--- src/rtl/tdm_pkg.sv ---
// tdm_pkg: shared definitions for the 4-channel TDM link (demux and the
// matching transmitter).
//   NCH          number of time slots per frame
//   slot_t       2-bit slot index
//   tdm_state_t  receiver frame-alignment state
//   next_slot()  modulo-NCH slot increment
package tdm_pkg;

  localparam int NCH = 4;

  typedef logic [1:0] slot_t;

  // Legacy-compatible state encodings, also available as an enum type.
  localparam logic [0:0] ST_HUNT   = 1'b0;
  localparam logic [0:0] ST_LOCKED = 1'b1;

  typedef enum logic [0:0] {
    HUNT   = ST_HUNT,
    LOCKED = ST_LOCKED
  } tdm_state_t;

  // Slot 3 wraps to 0; the 2-bit index makes the modulo implicit.
  function automatic slot_t next_slot(input slot_t s);
    return slot_t'(s + 2'd1);
  endfunction

endpackage

--- src/rtl/tdm_demux41.sv ---
// tdm_demux41: receive end of a 4-channel TDM link.
// One WIDTH-bit sample is taken from din in every cycle with en=1. fsync marks
// slot 0; the first fsync seen in HUNT aligns the frame. Slots 0..2 are kept
// in holding registers and the slot-3 sample commits the whole frame to
// ch0..ch3 at once, so the outputs never show a partial frame.
//
// Handshake: there is no backpressure. en is a one-cycle strobe qualifying
// din/fsync; a sample is consumed at every rising edge where en=1 and the
// receiver is not in reset. With en=0 nothing changes and fsync is ignored.
//
// Ports:
//   clk          rising-edge clock
//   rst          synchronous active-high reset (highest priority)
//   din          TDM sample line
//   en           sample strobe
//   fsync        frame sync, marks the slot-0 sample of the same cycle
//   ch0..ch3     channel values of the last complete frame
//   frame_valid  one-cycle pulse, ch0..ch3 were updated
//   slot         slot index the next accepted sample will occupy
//   locked       1 while the receiver is frame-aligned (FSM state)
//   sync_err     one-cycle pulse, fsync arrived mid-frame (resync done)
module tdm_demux41
  import tdm_pkg::*;
#(
  parameter int WIDTH = 1
) (
  input  logic             clk,
  input  logic             rst,
  input  logic [WIDTH-1:0] din,
  input  logic             en,
  input  logic             fsync,
  output logic [WIDTH-1:0] ch0,
  output logic [WIDTH-1:0] ch1,
  output logic [WIDTH-1:0] ch2,
  output logic [WIDTH-1:0] ch3,
  output logic             frame_valid,
  output logic [1:0]       slot,
  output logic             locked,
  output logic             sync_err
);

  tdm_state_t       state;
  slot_t            slot_q;
  logic [WIDTH-1:0] hold0;
  logic [WIDTH-1:0] hold1;
  logic [WIDTH-1:0] hold2;

  always_ff @(posedge clk) begin
    if (rst) begin
      state       <= HUNT;
      slot_q      <= '0;
      hold0       <= '0;
      hold1       <= '0;
      hold2       <= '0;
      ch0         <= '0;
      ch1         <= '0;
      ch2         <= '0;
      ch3         <= '0;
      frame_valid <= 1'b0;
      sync_err    <= 1'b0;
    end else begin
      // Both flags are single-cycle pulses.
      frame_valid <= 1'b0;
      sync_err    <= 1'b0;
      if (en) begin
        if (state == HUNT) begin
          // Samples before the first fsync cannot be placed; drop them.
          if (fsync) begin
            hold0  <= din;
            slot_q <= 2'd1;
            state  <= LOCKED;
          end
        end else if (fsync && (slot_q != 2'd0)) begin
          // Resync: abandon the partial frame and restart at slot 0 with this
          // sample. Stale hold1/hold2 are overwritten before the next commit.
          hold0    <= din;
          slot_q   <= 2'd1;
          sync_err <= 1'b1;
        end else begin
          // Aligned sample (fsync optional at slot 0: a missing marker does
          // not drop lock).
          unique case (slot_q)
            2'd0: hold0 <= din;
            2'd1: hold1 <= din;
            2'd2: hold2 <= din;
            2'd3: begin
              ch0         <= hold0;
              ch1         <= hold1;
              ch2         <= hold2;
              ch3         <= din;
              frame_valid <= 1'b1;
            end
            default: ;
          endcase
          slot_q <= next_slot(slot_q);
        end
      end
    end
  end

  assign slot   = slot_q;
  assign locked = (state == LOCKED);

endmodule

--- config.mk ---
export PLATFORM = ihp-sg13g2
export DESIGN_NAME = tdm_demux41
export DESIGN_NICKNAME = d
export VERILOG_FILES = /design/src/rtl/tdm_pkg.sv /design/src/rtl/tdm_demux41.sv
export SDC_FILE = /design/constraint.sdc
export NUM_CORES = 1
export LEC_CHECK = 0
export ABC_AREA = 1
export BUFFER_PORTS_ARGS = -buffer_cell sg13g2_buf_2
export CORE_AREA = 20 20 83 86
export CTS_BUF_LIST = sg13g2_buf_8 sg13g2_buf_16
export DETAILED_ROUTE_END_ITERATION = 12
export DIE_AREA = 0 0 103 106
export SETUP_SLACK_MARGIN = 0.2
export SLEW_MARGIN = 5
export SYNTH_ARGS = -nofsm -noshare
export SYNTH_HDL_FRONTEND = slang
export SYNTH_SLANG_ARGS = --single-unit
--- constraint.sdc ---
create_clock -name clk -period 1.1 [get_ports clk]
set_clock_uncertainty 0.2 [all_clocks]
set_input_delay 0.33 -clock clk [delete_from_list [all_inputs] [get_ports clk]]
set_output_delay 0.33 -clock clk [all_outputs]
set_load 0.01 [all_outputs]
# Word level (Yosys, flattened, before mapping)
# Cells that the tools add are included.
dict set report classes {
  addsub 1
  multipliers 0
  div_mod_pow 0
  n_lt_le_gt_ge 0
  n_eq_ne 4
  n_shift 0
  mux 11
  n_bitwise 3
  n_reduce_logical 11
}
# cell n
set ops {}
lappend ops {{$reduce_and A4 Y1} 3}
lappend ops {{$mux W1} 8}
lappend ops {{$mux W2} 3}
lappend ops {{$eq A2 B2 Y1 const B} 2}
lappend ops {{$reduce_bool A2 Y1} 2}
lappend ops {{$reduce_or A4 Y1} 1}
lappend ops {{$ne A3 B1 Y1 const B} 1}
lappend ops {{$not A1 Y1} 3}
lappend ops {{$reduce_and A3 Y1} 1}
lappend ops {{$reduce_or A3 Y1} 1}
lappend ops {{$add A2 B1 Y2 const B} 1}
lappend ops {{$eq A2 B1 Y1 const B} 1}
lappend ops {{$logic_not A2 Y1} 1}
lappend ops {{$reduce_and A2 Y1} 1}
lappend ops {{$logic_and A1 B1 Y1} 1}
dict set report totals {
  ff_bits 12
  latch_bits 0
  ramBits 0
  romBits 0
  out_inout_bits 9
  memories 0
}

# Depth between registers and ports, before layout
# Gate-level depths: netlist of run 1.
dict set report depth {
  depth_word 4
  mapped_depth 6
}

# Worst setup path before layout of run 1
# No wires, ideal clock.
dict set report synth_timing {
  path_type {input to register}
  from {input fsync}
  to {register ch0}
  setup_ps 119
  t_arrival_ps 672
  setup_slack_ps 109
  stages 6
  path_buffers 0
  cell_sequence {inv_4 -> nand2_2 -> nor2_2 -> nand3_1 -> nand2_1 -> nor2_1}
}
dict set report synth_via {
  elab_chain_len 3
}
# element line_no
set synth_rtl {}
lappend synth_rtl {{start: declaration} tdm_demux41.sv:31} ;# input logic fsync,
lappend synth_rtl {{$logic_and A1 B1 Y1} tdm_demux41.sv:73} ;# end else if (fsync && (slot_q != 2'd0)) begin
lappend synth_rtl {{$not A1 Y1 (no source line)} --}
lappend synth_rtl {{$reduce_and A4 Y1 (no source line)} --}
lappend synth_rtl {{end signal: assignment} tdm_demux41.sv:87} ;# ch0 <= hold0;
lappend synth_rtl {{end: declaration} tdm_demux41.sv:32} ;# output logic [WIDTH-1:0] ch0,
# No other way between the ends.
# A chain may end at the register's enable or synchronous reset.

# Worst setup path after layout of run 1
dict set report layout_timing {
  from {register slot_q[0] (netlist: slot[0])}
  to {output slot[0]}
}
# element line_no
set layout_lines {}
lappend layout_lines {{start: declaration} tdm_demux41.sv:43} ;# slot_t slot_q;
lappend layout_lines {{start signal: assignment} tdm_demux41.sv:95} ;# slot_q <= next_slot(slot_q);
lappend layout_lines {{end: declaration} tdm_demux41.sv:37} ;# output logic [1:0] slot,
# No word-level cell between the ends.

==> run summary, run 1 <==
CTS tree - done
final period utilization - 0.8804
vias in the first global route - 604
IO Port Bufs - 13
mux contribution to synthesized area - 0
DR WL/cell - 18.05 um
leading area contributor after synthesis - dfrbpq_1
Clock Latency Late Sink - 130 ps
initial core utilization - 0.2899
initial antenna violation count - 0
fin area - 1702 sq um
Via density - 4.849
main flop type after synthesis - dfrbpq_1
Filler Cell Count - 244
setup TNS - 0 ps
Yosys Warn Count - 1
Layout Nets - 125
Final Max Tran Viols - 0
worst slack at placement - -37.43 ps
largest family of logic cells by synthesized area - simple AND/OR/NAND/NOR gates
worst hold margin - 94.72 ps
Worst path slowest cell - dfrbpq_2
WP depth - 1
crit path DAT - 440 ps
max-fanout violation count - 0
status - finished clean
die area - 10920 sq um
TAP cells - 0
endpoints failing hold - 0
Clock Path Buffers - 2
Gate Count Post-Synth - 74
GPL Wtd Cong - 0.4695
pin count of the biggest net entering global routing - 9
worst hold path cell count - 2
drt drc - 0
Required @ worst endpoint - 570 ps
Vias - 577
die height - 106 um
Syn-to-layout area delta - 55.56%
Crit Path Class - reg2out
power density over the cells - 608.5 nW/um^2
synth top area cells - dfrbpq_1 (54%), nand2_1 (11%), nor2_1 (8.0%), nand3_1 (6.6%), a21oi_1 (4.1%)
HP Class - reg2reg
Core Area - 3774 sq um
leakage power - 139.3 nW
Max IR drop VDD - 6140 uV
Avg Inst Size Synth - 14.78 sq um
simple-gate area share of the yosys netlist - 0.3300
routed wire length - 2148 um
Crit Path Max Fanout - 6
crit path cell chain - buf_2
Horiz. Die Dim - 103 um
DRT iter0 DRCs - 26
I/O pin total - 14
multi-input combinational cell area - 464.5 sq um
most frequent cell after synthesis - nand2_1
Rel. slew slack - 0.9570
#FFs+latches synth - 12
final worst path period need - 968.5 ps
Placement Cell Area - 1377 sq um
Worst setup EP type - output port
xor/xnor share of the synthesized area - 0
sequential area share after synthesis - 0.5373
Sink Count - 12
Syn Std Cell Area - 1094 sq um
clk slew on worst S/H paths - 30 ps
share of layout cells above drive strength 1 - 0.3361
Commonest cells post-synth - nand2_1 (16), dfrbpq_1 (12), nor2_1 (12), nand3_1 (8), inv_1 (6)
Synth cell types - 16
Max-Cap Viols - 0
Worst path max stage delay - 220 ps
FMAX - 1033 MHz
post-route ant nets - 0
min setup slack post-route - 131.5 ps
WP buf/inv - 1
total gr overflow - 0
post-synthesis compound-gate area fraction - 0.05804
global-route usage over all layers - 0.03102
total CTS buffers - 3
H-tree Lvls - 1
DRT Pass-1 Iters - 4
clk root buf - buf_8
Reg2Reg Depth - 6
CP Launch Type - flop
RSZ-0062 raised after global routing - true
number of diodes - 0
post-DP HPWL - 1502 um
Hold Buf Count CTS - 0
CP top delay family - flip-flops
row count - 16
Setup violations, final - 0
Worst Max-Slew Pin Slew - 107.8 ps
first-pass GRT wire length - 3636 um
Yosys top cell area share - 0.5373
FF+latch area - 595.1 sq um
## metrics by stage
stage / power, mW / util / cells
after floorplan: 0.6650 / - / 85
after global placement: 0.6894 / 0.3649 / 105
after detailed placement: 0.6906 / 0.3649 / 105
after CTS: 1.024 / 0.4221 / 116
after global routing: 1.077 / 0.4510 / 119
final: 1.036 / 0.4510 / 119
## cell usage in the layout (no fill, tap or decap)
| cell | netlist | routed |
|---|---|---|
| inv_2 | 1 | 2 |
| nand2_2 | 1 | 4 |
| nor2b_2 | 0 | 1 |
| nor3_2 | 0 | 2 |
| nand3_1 | 8 | 8 |
| o21ai_1 | 2 | 2 |
| nand2b_1 | 1 | 1 |
| nand2_1 | 16 | 13 |
| dfrbpq_2 | 0 | 4 |
| inv_1 | 6 | 6 |
| nor2b_1 | 2 | 1 |
| dfrbpq_1 | 12 | 8 |
| buf_2 | 0 | 11 |
| tiehi | 1 | 12 |
| buf_8 | 1 | 9 |
| inv_8 | 0 | 1 |
| nor2_1 | 12 | 9 |
| nor3_1 | 4 | 2 |
| a21oi_1 | 5 | 5 |
| buf_16 | 0 | 2 |
| buf_1 | 0 | 12 |
| nor2_2 | 1 | 4 |
## area by class of cell
type,instances,area share
tie,12,0.05117
sequential,12,0.3497
clock buffer,3,0.04158
multi-input combinational,52,0.2729
inverter,8,0.03518
clock inverter,1,0.003198
timing repair buffer,31,0.2463
## report_power, final
part / internal (mW) / switching (mW)
registers: 0.609 / 0.00861
logic: 0.0584 / 0.0499
clock network: 0.204 / 0.106
## worst min-delay path, cell delays in order (launching register included)
cell and delay, ps:
dfrbpq_1 180, a21oi_1 50, nor2_1 40
## layer usage
layer   GRT usage  routed length (um)  vias to the layer above
Metal4          0                  81                        0
Metal1          -                   -                      323
Metal2    0.09379                1306                      240
Metal5          0                   0                        -
Metal3    0.03884                 760                       14
## worst paths after layout
| check | start | end | slack, ps |
|---|---|---|---|
| setup reg to reg | slot[1] | hold2 | 150 |
| setup / recovery | slot[0] | slot[0] | 130 |
| hold reg to reg | hold1 | hold1 | 90 |
| hold / removal | hold1 | hold1 | 90 |
## timing repair
item	CTS	global route
gates resized for setup	12	8
setup buffers	7	3
pin swaps	5	4
endpoints found under the hold margin	0	0
endpoints found under the setup margin	21	20
## kinds of logic after synthesis
kind of cell / Yosys count
other cells: 1
flops: 12
simple gates: 45
compound gates: 7
buf+inv: 9
## sequential cells by signal, summed over array words and instances (netlist names)
signal	count
ch0	1
hold1	1
ch1	1
hold0	1
sync_err	1
locked	1
hold2	1
frame_valid	1
slot	2
ch2	1
ch3	1
No activity file was read; power rests on OpenSTA's default activity.
==> inputs of run 2 (changes only) <==
CTS_BUF_LIST = sg13g2_buf_2 sg13g2_buf_4 sg13g2_buf_8   (was sg13g2_buf_8 sg13g2_buf_16)
GPL_ROUTABILITY_DRIVEN = 0   (was unset)
PLACE_DENSITY = 0.54   (was unset)
==> run 2 against run 1 <==
Utilization is 0.48 points lower. Register-to-register slack worse by 20 ps. Worst setup slack worse by 23 ps. Power is 14% lower. Die area stayed put. Count of clock-buffer cells in the layout is 1 higher. Design area is 1.1% lower. Global-route usage is 0.15 points lower. First-iteration DRC count stayed put. Worst hold slack better by 8.9 ps. Final cell count is 0.84% higher. Largest cell class unchanged.
==> run summary, run 2 (synthesis gave the netlist of run 1 again) <==
die area - 10920 sq um
max-fanout violation count - 0
Hold Buf Count CTS - 0
WP depth - 1
Rel. slew slack - 0.9445
number of diodes - 0
Horiz. Die Dim - 103 um
status - finished clean
Setup violations, final - 0
first-pass GRT wire length - 3506 um
total gr overflow - 0
Crit Path Class - reg2out
post-DP HPWL - 1538 um
Crit Path Max Fanout - 2
Worst path slowest cell - dfrbpq_2
Clock Latency Late Sink - 170 ps
H-tree Lvls - 1
Vias - 543
Sink Count - 12
post-route ant nets - 0
Max IR drop VDD - 2727 uV
Reg2Reg Depth - 7
total CTS buffers - 3
final worst path period need - 991.1 ps
Worst setup EP type - output port
initial core utilization - 0.2899
CTS tree - done
global-route usage over all layers - 0.02948
Worst Max-Slew Pin Slew - 139.2 ps
clk slew on worst S/H paths - 70 ps
HP Class - reg2reg
drt drc - 0
worst hold path cell count - 2
DR WL/cell - 17.34 um
Util after Layout - 0.4462
Metal3 wire len - 879 um
Max-Cap Viols - 0
row count - 16
Core Area - 3774 sq um
max reg flops - 2
Final Max Tran Viols - 0
setup TNS - 0 ps
Final Power - 0.8886 mW
worst hold margin - 103.7 ps
FMAX - 1009 MHz
most common cell after layout, fill and taps aside - buf_2
terminus of the critical flop-to-flop path - ch1
routed wire length - 2081 um
commonest non-fill, non-tap cells in the layout - buf_2 (16), tiehi (12), buf_1 (10)
Filler Cell Count - 233
CP top delay family - flip-flops
initial antenna violation count - 0
pin count of the biggest net entering global routing - 9
crit path cell chain - buf_8
Metal4 wire length - 12 um
endpoints failing hold - 0
RSZ-0062 raised after global routing - true
top layer used by detailed routing - Metal4
Via density - 4.525
R2R Setup Slk - 130 ps
die height - 106 um
final period utilization - 0.9010
Layout Nets - 126
Required @ worst endpoint - 570 ps
share of layout cells above drive strength 1 - 0.4333
Clock Path Buffers - 2
power density over the cells - 527.8 nW/um^2
Syn-to-layout area delta - 53.90%
DRT iter0 DRCs - 26
clk root buf - buf_2
vias in the first global route - 577
leakage power - 142.3 nW
R2R Path Start - slot[0]
fin cells - 120
Worst path max stage delay - 220 ps
I/O pin total - 14
WP buf/inv - 1
hold worst-path end - hold1
IO Port Bufs - 13
WL Metal2 - 1190 um
DRT Pass-1 Iters - 4
crit path DAT - 460 ps
CP Launch Type - flop
Hold Startpoint - hold1
TAP cells - 0
Placed Cells - 105
-- run 2: cell types whose count changed in the layout (fill, tap and decap cells not counted), sizes merged --
cell,delta
buf,+2
inv,-1
-- run 2: cell type report --
| class | count | area, sq um | area share |
|---|---|---|---|
| tie | 12 | 87.09 | 0.05172 |
| timing repair buffer | 32 | 408.2 | 0.2425 |
| sequential | 12 | 596.9 | 0.3545 |
| inverter | 8 | 65.32 | 0.03879 |
| clock buffer | 4 | 36.29 | 0.02155 |
| multi-input combinational | 52 | 489.9 | 0.2909 |
-- run 2: worst max-delay path by stage --
stage,startpoint,endpoint,slack (ps)
3_5_place_dp,fsync,ch1,-30
4_1_cts,ch2,ch2,90
3_3_place_gp,fsync,ch1,-30
2_1_floorplan,fsync,ch0,110
6_report,slot[0],slot[0],110
5_1_grt,ch3,ch3,70
-- run 2: layer usage --
metal   GRT usage  vias to the layer above
Metal4          0                        0
Metal3    0.04641                        2
Metal5          0                        -
Metal1          -                      323
Metal2    0.07586                      218
-- run 2: repair_timing --
action | in CTS | in global routing
gates resized for setup | 19 | 10
setup buffers | 10 | 1
pin swaps | 5 | 6
setup endpoints to repair | 18 | 19
-- run 2: power by group --
| group | total [mW] | switching (mW) | internal [mW] |
|---|---|---|---|
| combinational | 0.121 | 0.0573 | 0.0641 |
| sequential | 0.609 | 0.00650 | 0.603 |
| clock | 0.158 | 0.0861 | 0.0717 |
-- run 2: per-stage QoR --
step           cell area (sq um)  setup slack (ps)
2_1_floorplan               1207             111.6
3_3_place_gp                1375            -29.23
3_5_place_dp                1375            -32.45
4_1_cts                     1620             87.25
5_1_grt                     1684             66.51
6_report                    1684             108.9
==> inputs of run 3 (changes only) <==
==> constraint.sdc (replaced) <==
create_clock -name clk -period 1.1 [get_ports clk]
set_clock_uncertainty 0.2 [all_clocks]
set_input_delay 0 -clock clk [delete_from_list [all_inputs] [get_ports clk]]
set_output_delay 0 -clock clk [all_outputs]
set_load 0.01 [all_outputs]
==> run 3 against run 2 <==
Final cell count down 7.5%. Combinational power fell by 35%. Sequential share of layout area up 5.6 points. Largest power group unchanged. The run now ends with hold timing unresolved. Power shrank 3.8%. Via count is 7.7% higher. Largest cell class unchanged.
==> run summary, run 3 (synthesis gave the netlist of run 1 again) <==
RSZ-0062 raised after global routing - true
Clock Path Buffers - 2
CTS tree - done
endpoints failing hold - 12
Worst path slowest cell - dfrbpq_2
violated checks - hold timing
Required @ worst endpoint - 970 ps
post-route ant nets - 0
clk root buf - buf_2
routed wire length - 2100 um
Sw Ratio - 0.1737
post-DP HPWL - 1457 um
Setup violations, final - 0
crit path DAT - 810 ps
CP Launch Type - flop
drt drc - 0
status - complete, but fails checks
HP Class - in2reg
share of layout cells above drive strength 1 - 0.2973
Sink Count - 12
power density over the cells - 591.1 nW/um^2
Flop pwr share - 0.714
Crit Path Class - reg2reg
Vias - 585
most common cell after layout, fill and taps aside - buf_2
number of diodes - 0
Util after Layout - 0.3832
leakage power - 150.0 nW
die height - 106 um
global-route usage over all layers - 0.02919
max-fanout violation count - 0
Clk pwr share - 0.194
Crit Path Max Fanout - 8
DRT iter0 DRCs - 23
worst hold path cell count - 2
fin area - 1446 sq um
initial antenna violation count - 0
Final Power - 0.8547 mW
total gr overflow - 0
Hold Startpoint - rst
R2R Setup Slk - 160 ps
max reg flops - 2
final period utilization - 0.8570
Max IR drop VDD - 4237 uV
Syn-to-layout area delta - 32.17%
row count - 16
pin count of the biggest net entering global routing - 9
Logic pwr share - 0.093
setup TNS - 0 ps
initial core utilization - 0.2899
Placement Cell Area - 1295 sq um
Max-Cap Viols - 0
worst hold margin - -227.3 ps
Final Max Tran Viols - 0
WP depth - 6
Horiz. Die Dim - 103 um
terminus of the critical flop-to-flop path - ch0
Layout Nets - 117
commonest non-fill, non-tap cells in the layout - buf_2 (18), nand2_1 (14), tiehi (12)
total CTS buffers - 3
R2R Path Start - locked
Clock Latency Late Sink - 170 ps
CP top delay family - simple AND/OR/NAND/NOR gates
Hold Buf Count CTS - 2
Rel. slew slack - 0.9403
Internal Power - 0.7061 mW
Via density - 5.270
crit path cell chain - nand2_2 > nor2_2 > buf_8 > nand3_1 > nand2_1 > nor2_1
vias in the first global route - 558
fin cells - 111
final worst path period need - 942.8 ps
DRT Pass-1 Iters - 4
IO Port Bufs - 13
FMAX - 1061 MHz
Net Switching - 0.1484 mW
clk slew on worst S/H paths - 70 ps
Worst path max stage delay - 230 ps
die area - 10920 sq um
Placed Cells - 100
Reg2Reg Depth - 6
H-tree Lvls - 1
TAP cells - 0
I/O pin total - 14
hold worst-path end - slot[0]
Core Area - 3774 sq um
Worst setup EP type - flop
worst slack at placement - 142.6 ps
DR WL/cell - 18.92 um
min setup slack post-route - 157.3 ps
WP buf/inv - 1
Worst Max-Slew Pin Slew - 149.8 ps
first-pass GRT wire length - 3355 um
run 3: cell count changes in the layout (fill, tap and decap cells not counted), sizes merged:
cell,previous run,this run
dlygate4sd3,0,2
buf,36,25
run 3: worst max-delay path by stage:
stage	from	endpoint	slack, ps
3_3_place_gp	slot[0]	ch3	170
2_1_floorplan	slot[0]	ch0	200
3_5_place_dp	slot[0]	ch3	140
4_1_cts	locked	ch0	190
5_1_grt	locked	ch0	100
6_report	locked	ch0	160
run 3: final cells by class:
| type | count | area (sq um) |
|---|---|---|
| tie cells | 12 | 87.09 |
| clock buffers | 4 | 36.29 |
| fillers | 252 | 2328 |
| flip-flops and latches | 12 | 593.3 |
| multi-input cells | 52 | 450.0 |
| repair buffers | 23 | 226.8 |
| inverters | 8 | 52.62 |
run 3: repair_timing:
action / CTS / global route
pin swaps: 3 / 1
setup buffers: 4 / 1
hold endpoints to repair: 12 / 7
gates cloned: 0 / 0
gates resized for setup: 6 / 4
endpoints found under the setup margin: 7 / 10
run 3: power groups by stage:
stage          Combinational [mW]  Clock, mW  Sequential (mW)
2_1_floorplan              0.0406          0            0.621
3_3_place_gp               0.0616          0            0.620
3_5_place_dp               0.0615          0            0.621
4_1_cts                    0.0731      0.173            0.609
5_1_grt                    0.0902      0.192            0.608
6_report                   0.0792      0.165            0.610
run 3: per-layer routing:
metal   routed length [um]  GRT usage
Metal2                1082    0.07954
Metal3                 819    0.03917
Metal4                 189   0.005057
Metal5                   8          0
run 3: worst reg2reg max path, delay by kind of cell (launching register included):
family / cells / stage delay (ps)
simple gates: 5 / 320
flops: 1 / 230
buf+inv: 1 / 90
